===== config.mk =====
export PLATFORM = ihp-sg13g2
export DESIGN_NAME = seg7_scan_driver
export DESIGN_NICKNAME = d
export VERILOG_FILES = /design/src/rtl/seg7_scan_driver.sv
export SDC_FILE = /design/constraint.sdc
export NUM_CORES = 1
export LEC_CHECK = 0
export BUFFER_PORTS_ARGS = -buffer_cell sg13g2_buf_2
export CAP_MARGIN = 25
export CORE_UTILIZATION = 54
export DETAILED_ROUTE_END_ITERATION = 10
export MAX_ROUTING_LAYER = Metal4
export PLACE_DENSITY = 0.78
export SYNTH_ARGS = -nofsm -noshare
export SYNTH_HDL_FRONTEND = slang
export SYNTH_SLANG_ARGS = --single-unit
export TNS_END_PERCENT = 30

===== constraint.sdc =====
create_clock -name i_clk -period 1.1 [get_ports i_clk]
set_input_delay 0.22 -clock i_clk [delete_from_list [all_inputs] [get_ports i_clk]]
set_output_delay 0.22 -clock i_clk [all_outputs]
set_load 0.02 [all_outputs]

===== src/rtl/seg7_scan_driver.sv =====
// Multiplexed 7-segment driver: serial shift-add-3 binary-to-BCD conversion feeding a scanned display.
// Optional macro SEG7_LEADING_ZERO_BLANK_EN blanks zero digits above the most-significant nonzero digit.

module seg7_digit_glyph (
  input  logic [3:0] nib,
  input  logic       blank,
  input  logic       dash,
  output logic [6:0] seg
);
  always_comb begin
    seg = 7'b111_1111;
    if (dash) seg = 7'b011_1111;
    else if (!blank) begin
      case (nib)
        4'd0:    seg = 7'b100_0000;
        4'd1:    seg = 7'b111_1001;
        4'd2:    seg = 7'b010_0100;
        4'd3:    seg = 7'b011_0000;
        4'd4:    seg = 7'b001_1001;
        4'd5:    seg = 7'b001_0010;
        4'd6:    seg = 7'b000_0010;
        4'd7:    seg = 7'b101_1000;
        4'd8:    seg = 7'b000_0000;
        4'd9:    seg = 7'b001_0000;
        default: seg = 7'b111_1111;
      endcase
    end
  end
endmodule

module seg7_scan_driver #(
  parameter int DIGITS   = 4,
  parameter int WIDTH    = 14,
  parameter int SCAN_DIV = 50000
) (
  input  logic              i_clk,
  input  logic              i_rst_n,
  input  logic              i_valid,
  input  logic [WIDTH-1:0]  i_value,
  output logic              o_ready,
  output logic [6:0]        o_seg7,
  output logic [DIGITS-1:0] o_an,
  output logic              o_ovf
);
  localparam int IW = (DIGITS > 1) ? $clog2(DIGITS) : 1;
  localparam int CW = $clog2(WIDTH + 1);
  localparam int PW = $clog2(SCAN_DIV);

  function automatic logic [63:0] pow10(input int n);
    logic [63:0] r;
    r = 64'd1;
    for (int i = 0; i < n; i++) r = r * 64'd10;
    return r;
  endfunction

  localparam logic [63:0] CAPACITY = pow10(DIGITS);

  typedef enum logic [1:0] {IDLE, CONV, COMMIT} state_t;

  state_t                 state, state_nxt;
  logic [WIDTH-1:0]       shreg;
  logic [DIGITS-1:0][3:0] bcd, bcd_adj, disp_bcd;
  logic [4*DIGITS-1:0]    adj_flat;
  logic [CW-1:0]          cnt;
  logic                   ovf_cap;
  logic                   hs;
  logic                   conv_done;

  assign hs        = (state == IDLE) && i_valid;
  assign conv_done = (cnt == CW'(WIDTH));

  always_ff @(posedge i_clk or negedge i_rst_n)
    if (!i_rst_n) state <= IDLE;
    else          state <= state_nxt;

  always_comb begin
    state_nxt = state;
    o_ready   = 1'b0;
    case (state)
      IDLE: begin
        o_ready = 1'b1;
        if (i_valid) state_nxt = CONV;
      end
      CONV:    if (conv_done) state_nxt = COMMIT;
      COMMIT:  state_nxt = IDLE;
      default: state_nxt = IDLE;
    endcase
  end

  always_comb begin
    bcd_adj = bcd;
    for (int k = 0; k < DIGITS; k++)
      if (bcd[k] >= 4'd5) bcd_adj[k] = bcd[k] + 4'd3;
  end
  assign adj_flat = bcd_adj;

  // WIDTH shift cycles, then one settle cycle with cnt==WIDTH before COMMIT
  always_ff @(posedge i_clk or negedge i_rst_n) begin
    if (!i_rst_n) begin
      shreg    <= '0;
      bcd      <= '0;
      cnt      <= '0;
      ovf_cap  <= 1'b0;
      disp_bcd <= '0;
      o_ovf    <= 1'b0;
    end else begin
      if (hs) begin
        shreg   <= i_value;
        bcd     <= '0;
        cnt     <= '0;
        ovf_cap <= (64'(i_value) >= CAPACITY);
      end else if (state == CONV && !conv_done) begin
        shreg <= shreg << 1;
        bcd   <= {adj_flat[4*DIGITS-2:0], shreg[WIDTH-1]};
        cnt   <= cnt + 1'b1;
      end
      if (state == COMMIT) begin
        disp_bcd <= bcd;
        o_ovf    <= ovf_cap;
      end
    end
  end

  logic [DIGITS-1:0][6:0] glyph;

`ifdef SEG7_LEADING_ZERO_BLANK_EN
  logic [DIGITS-1:0] lead_zero;
  always_comb begin
    logic run;
    run       = 1'b1;
    lead_zero = '0;
    for (int k = DIGITS - 1; k >= 0; k--) begin
      run          = run && (disp_bcd[k] == 4'd0);
      lead_zero[k] = run;
    end
  end
`endif

  for (genvar g = 0; g < DIGITS; g++) begin : g_dig
    logic blank;
`ifdef SEG7_LEADING_ZERO_BLANK_EN
    assign blank = (g != 0) && lead_zero[g] && !o_ovf;
`else
    assign blank = 1'b0;
`endif
    seg7_digit_glyph u_glyph (
      .nib   (disp_bcd[g]),
      .blank (blank),
      .dash  (o_ovf),
      .seg   (glyph[g])
    );
  end

  logic [PW-1:0] pre;
  logic [IW-1:0] idx;
  logic          tick;

  assign tick = (pre == PW'(SCAN_DIV - 1));

  always_ff @(posedge i_clk or negedge i_rst_n) begin
    if (!i_rst_n) begin
      pre    <= '0;
      idx    <= '0;
      o_an   <= '1;
      o_seg7 <= 7'b111_1111;
    end else begin
      pre <= tick ? '0 : pre + 1'b1;
      if (tick) begin
        o_an   <= ~(DIGITS'(1) << idx);
        o_seg7 <= glyph[idx];
        idx    <= (idx == IW'(DIGITS - 1)) ? '0 : idx + 1'b1;
      end
    end
  end
endmodule


### Word level (Yosys, flattened, before mapping)

Memories as Yosys holds them, arrays and structs flattened.
Index checks and enable logic that the tools add are counted.
W data, S select, Z words.

* bitwise gates (word level): 1
* multiplexer cells: 22
* shift-type cells: 1
* reductions and logical operators: 6
* add/subtract/negate cells: 7
* equality and inequality tests: 7
* order comparisons: 6

Operators by type and width (count)
* $mux W16: 3
* $mux W7: 5
* $mux W14: 2
* $mux W4: 5
* $add A16 B1 Y16 const B: 1
* $eq A16 B16 Y1 const B: 1
* $ge A4 B3 Y1 const B: 4
* $bmux W7 S2: 1
* $ge A14 B14 Y1 const B: 1
* $add A4 B2 Y4 const B: 3
* $mux W2: 3
* $add A4 B1 Y4 const B: 1
* $eq A2 B2 Y1 const B: 2
* $eq A4 B4 Y1 const B: 1
* $ne A2 B2 Y1 const B: 2
* $not A4 Y4: 1
* $pmux W2 S2: 1
* $shl A1 B2 Y4 const A: 1
* $add A3 B2 Y3 const B: 1
* $lt A2 B3 Y1 const B: 1
* $mux W3: 1
* $add A2 B1 Y2 const B: 1
* $eq A2 B1 Y1 const B: 1
* $logic_and A1 B1 Y1: 2
* other kinds (5): 5

* flip-flop bits (word level): 83
* logic and storage cells: 71
* input bits: 17
* bits in read-only memories: 448
* output and inout bits: 13
* memories kept: 4

Memories
* (name not given): depth 16, width 7, rd ports 1, clocked after Yosys merged registers in 0, wr ports 0, RTL line 14 `case (nib)`
* (name not given): depth 16, width 7, rd ports 1, clocked after Yosys merged registers in 0, wr ports 0, RTL line 14
* (name not given): depth 16, width 7, rd ports 1, clocked after Yosys merged registers in 0, wr ports 0, RTL line 14
* (name not given): depth 16, width 7, rd ports 1, clocked after Yosys merged registers in 0, wr ports 0, RTL line 14

### Depth between registers and ports, before layout

* depth after elaboration: 5
* gate-level depth with buffers: 7
* gate-level depth less buffers: 5

### Cells and area by module

A second synthesis with hierarchy kept.

* cell total of the unflattened synthesis: 486
* area, all modules: 8707.2 µm²

Modules (own cells, without submodules)
* seg7_scan_driver: area each 7297.4 µm², times used 1, cells an instance 355
* seg7_digit_glyph (g_dig[0].u_glyph ...): area each 342.9 µm², times used 3, cells an instance 32
* seg7_digit_glyph (g_dig[3].u_glyph): area each 381.0 µm², times used 1, cells an instance 35

### Least setup slack after synthesis

No wires, ideal clock.

* kind: register to register
* start: register pre[4]
* end: register o_seg7[1]
* stages on the path, launching flop included: 7
* data required time: 0.978 ns
* arrival time: 0.915 ns
* path slack: 0.063 ns
* buffers on the path: 2
* cell sequence: dfrbpq_1 > buf_8 > or2_2 > nor4_2 > and3_1 > buf_4 > mux2_1

* word-level cells in the longest chain between the ends: 1

Ends and longest elaborated chain
* start, declared: RTL line 154 `logic [PW-1:0] pre;`
* start signal, assigned: RTL line 167 `pre <= tick ? '0 : pre + 1'b1;`
* $eq A16 B16 Y1: RTL line 158 `assign tick = (pre == PW'(SCAN_DIV - 1));`
* end signal, assigned: RTL line 170 `o_seg7 <= glyph[idx];`
* end, declared: RTL line 41 `output logic [6:0] o_seg7,`

Every way passes these cells.
A chain may end at the register's enable or synchronous reset.

### Worst setup path after layout

* start: register pre[5]
* end: register o_an[0]

* word-level cells in the longest chain between the ends: 1

Ends and longest elaborated chain
* $eq A16 B16 Y1: RTL line 158
* end signal, assigned: RTL line 169 `o_an <= ~(DIGITS'(1) << idx);`
* end, declared: RTL line 42 `output logic [DIGITS-1:0] o_an,`

Every way passes these cells.

==> metrics <==
outcome=finished, violations left; failing checks=fanout limit, setup timing; Max Buffers Root-to-Sink=2; YS warnings=1; fill count=696; Worst Hold Launch=i_value[13]; Tmin final=1.12 ns; part of the cycle the worst path needs=102%; via count=3600; Die H=156 µm; Leakage=374 nW; CTS root buf=buf_4; WL Metal4=706 µm; Slowest cell on crit path=dfrbpq_2; synthesized net count=497; Hold Fails Final Rpt=0; Post-synth top cells=83 x dfrbpq_1, 56 x o21ai_1, 41 x inv_1; layout cell share with drive strength beyond 1=15.1%; critical setup path kind=reg2reg; clock slew at reported path FFs=0.04 ns; FF+latch count, synth=83; ant diodes=0; max-fanout violation count=1; Crit Reg-Reg Endpoint=o_an[0]; worst reg2reg path depth=6; max layer used=Metal4; post-DR vias/cell=6.16; Post-Syn Instances=480; Max-slew headroom=91.4%; count of final setup violators=3; Hold WC Path Type=in2reg; Total Wirelength=12900 µm; most numerous cell in the Yosys netlist=dfrbpq_1; Critical R2R Launch=pre[5]; wire per inst=22.1 µm; WP data arrival=1.35 ns; Metal3 wire len=5230 µm; Max IR drop VDD=25700 µV; clk_skew=0.0107 ns; vias in the first global route=3505; required time of the critical path=1.33 ns; HPWL Detailed=9760 µm; Final Util=64.0%; share of the synthesized area in the top cell type=51.2%; highest clock rate=890 MHz; WL Metal2=6980 µm; CTS Hold Buffers Added=0; total global-route track usage=10.2%; main area contributors after synthesis=dfrbpq_1 51%, o21ai_1 6.4%, mux2_1 3.9%, a22oi_1 3.7%, nand2_1 3.7%; most used flip-flop cell after synthesis=dfrbpq_1; Top delay family on crit path=simple AND/OR/NAND/NOR gates; Overflow after GRT=0; Placement Setup Slack=-0.0152 ns; power per cell area=1090 nW/µm²; Clock Latency Late Sink=0.34 ns; final net count=590; CTS Sinks=83; # DRC=0; Buffers on Ports=29; worst-path cell chain=or2_2 > nor4_2 > nand3_1 > buf_2 > buf_2 > a21o_1; Min-Delay Path Depth=3; initial drt markers=216; sequential share of the synthesized area=51.2%; die width=156 µm; largest net degree at the start of global routing=17; crit path launch type=flop; Hold Crit Endpoint=ovf_cap; Slew @ Worst Pin=0.215 ns; Die Area=24400 µm²; worst-path fanout max=4; first-pass iteration count of the detailed router=4; post-synthesis instance area=7950 µm²; Buf/Inv on CP=2; unrepaired setup endpoints after global routing=yes; cell taking the most area after synthesis=dfrbpq_1; Initial Utilization=56.1%; Worst setup EP type=flop; TritonCTS clock tree=built; CP max stage delay=0.19 ns; final setup margin=-0.0239 ns; first-pass GRT wire length=20800 µm; area delta synth->final=14.1%; IO Count=30; most frequent CP cell=buf_2; synthesized area per cell=16.6 µm²; total of max-cap violations=0; routability cong.=0.604; Synth cell types=33; Routed Antenna Nets=0; H-tree levels=4; Tap Cells=0; Core ar.=14200 µm²; row cnt=31; initial antenna violation count=0; Max Slew Vio Count=0; CTS buffer count=17; R2R setup slack=-0.02 ns
## registers in the layout, indices dropped and copies added (netlist names)
signal,flops
pre,16
o_ovf,1
idx,2
shreg,14
cnt,4
o_seg7,7
bcd,16
disp_bcd,16
state,2
o_an,4
ovf_cap,1
## logic make-up (layout without fill, tap and decap cells)
kind of cell    Yosys count  count (layout)  synth area share, %
compound gates          106             106                 13.4
xor+xnor                 29              29                 5.30
buf+inv                  83             187                 7.37
mux                      20              20                 5.32
flops                    83              83                 51.2
simple gates            159             159                 17.5
## timing repair
action,4_1_cts,5_1_grt
setup endpoints to repair,5,44
gates resized for setup,0,17
cloned,0,0
pin swaps,1,7
setup buffers,2,9
## layout make-up
class,count,area (µm²),area share (%)
Timing Repair Buffer,115,991,10.9
Multi-Input combinational cell,314,3310,36.5
Sequential cell,83,4070,44.9
Clock buffer,17,392,4.32
Inverter,42,230,2.54
Clock inverter,13,70.8,0.780
## stage by stage
stage | hold WS, ns | cells | setup TNS, ns | cell area [µm²] | total power, W
global placement | 0.285 | 544 | 0 | 8500 | 0.00784
CTS | 0.0497 | 576 | 0 | 8980 | 0.00991
finish | 0.0573 | 584 | -0.0621 | 9070 | 0.00992
global route | 0.0215 | 584 | -0.535 | 9070 | 0.0104
floorplan | 0.262 | 480 | 0 | 7950 | 0.00734
detailed placement | 0.288 | 544 | -0.0338 | 8500 | 0.00796
## how the worst max path moves through the flow
stage          slack (ns)  startpoint        end  cells past startpoint
3_5_place_dp        -0.02     pre[12]    o_an[2]                      5
2_1_floorplan        0.06      pre[4]  o_seg7[1]                      6
6_report            -0.02      pre[5]    o_an[0]                      6
4_1_cts             0.007       o_ovf      o_ovf                      2
5_1_grt             -0.07      pre[5]  o_seg7[5]                      6
3_3_place_gp         0.05     pre[12]    o_an[3]                      5
## power by group
group          total [W]  internal [W]  switching, W
clock            0.00193       0.00113      0.000793
sequential       0.00555       0.00511      0.000437
combinational    0.00245       0.00111       0.00133
total            0.00992       0.00735       0.00256
## metal layers
layer | vias up | global-route usage [%]
Metal1 | 1887 | -
Metal2 | 1569 | 19.3
Metal3 | 144 | 10.9
Metal4 | 0 | 0.224
Metal5 | - | -
## cell usage in the layout (no fill, tap or decap), types with 2 or more instances in the layout
cell,count
nand2b_1,16
buf_8,19
a221oi_1,4
inv_1,54
nand4_1,7
nand3b_1,2
xor2_1,13
o21ai_1,56
dfrbpq_2,4
a21oi_1,11
nor2_2,4
buf_1,62
buf_4,4
nor2b_1,5
buf_2,47
nor4_1,3
a22oi_1,27
and2_1,3
nor4_2,3
or2_1,6
dfrbpq_1,79
xnor2_1,16
a21o_1,6
nand3_1,17
mux2_1,17
nor3_1,13
mux4_1,3
nand2_1,40
nor2_1,34
## worst min-delay path: stages
cell	delay (ns)
buf_2	0.06
nand3_1	0.04
o21ai_1	0.04
No activity file was read; power rests on OpenSTA's default activity.
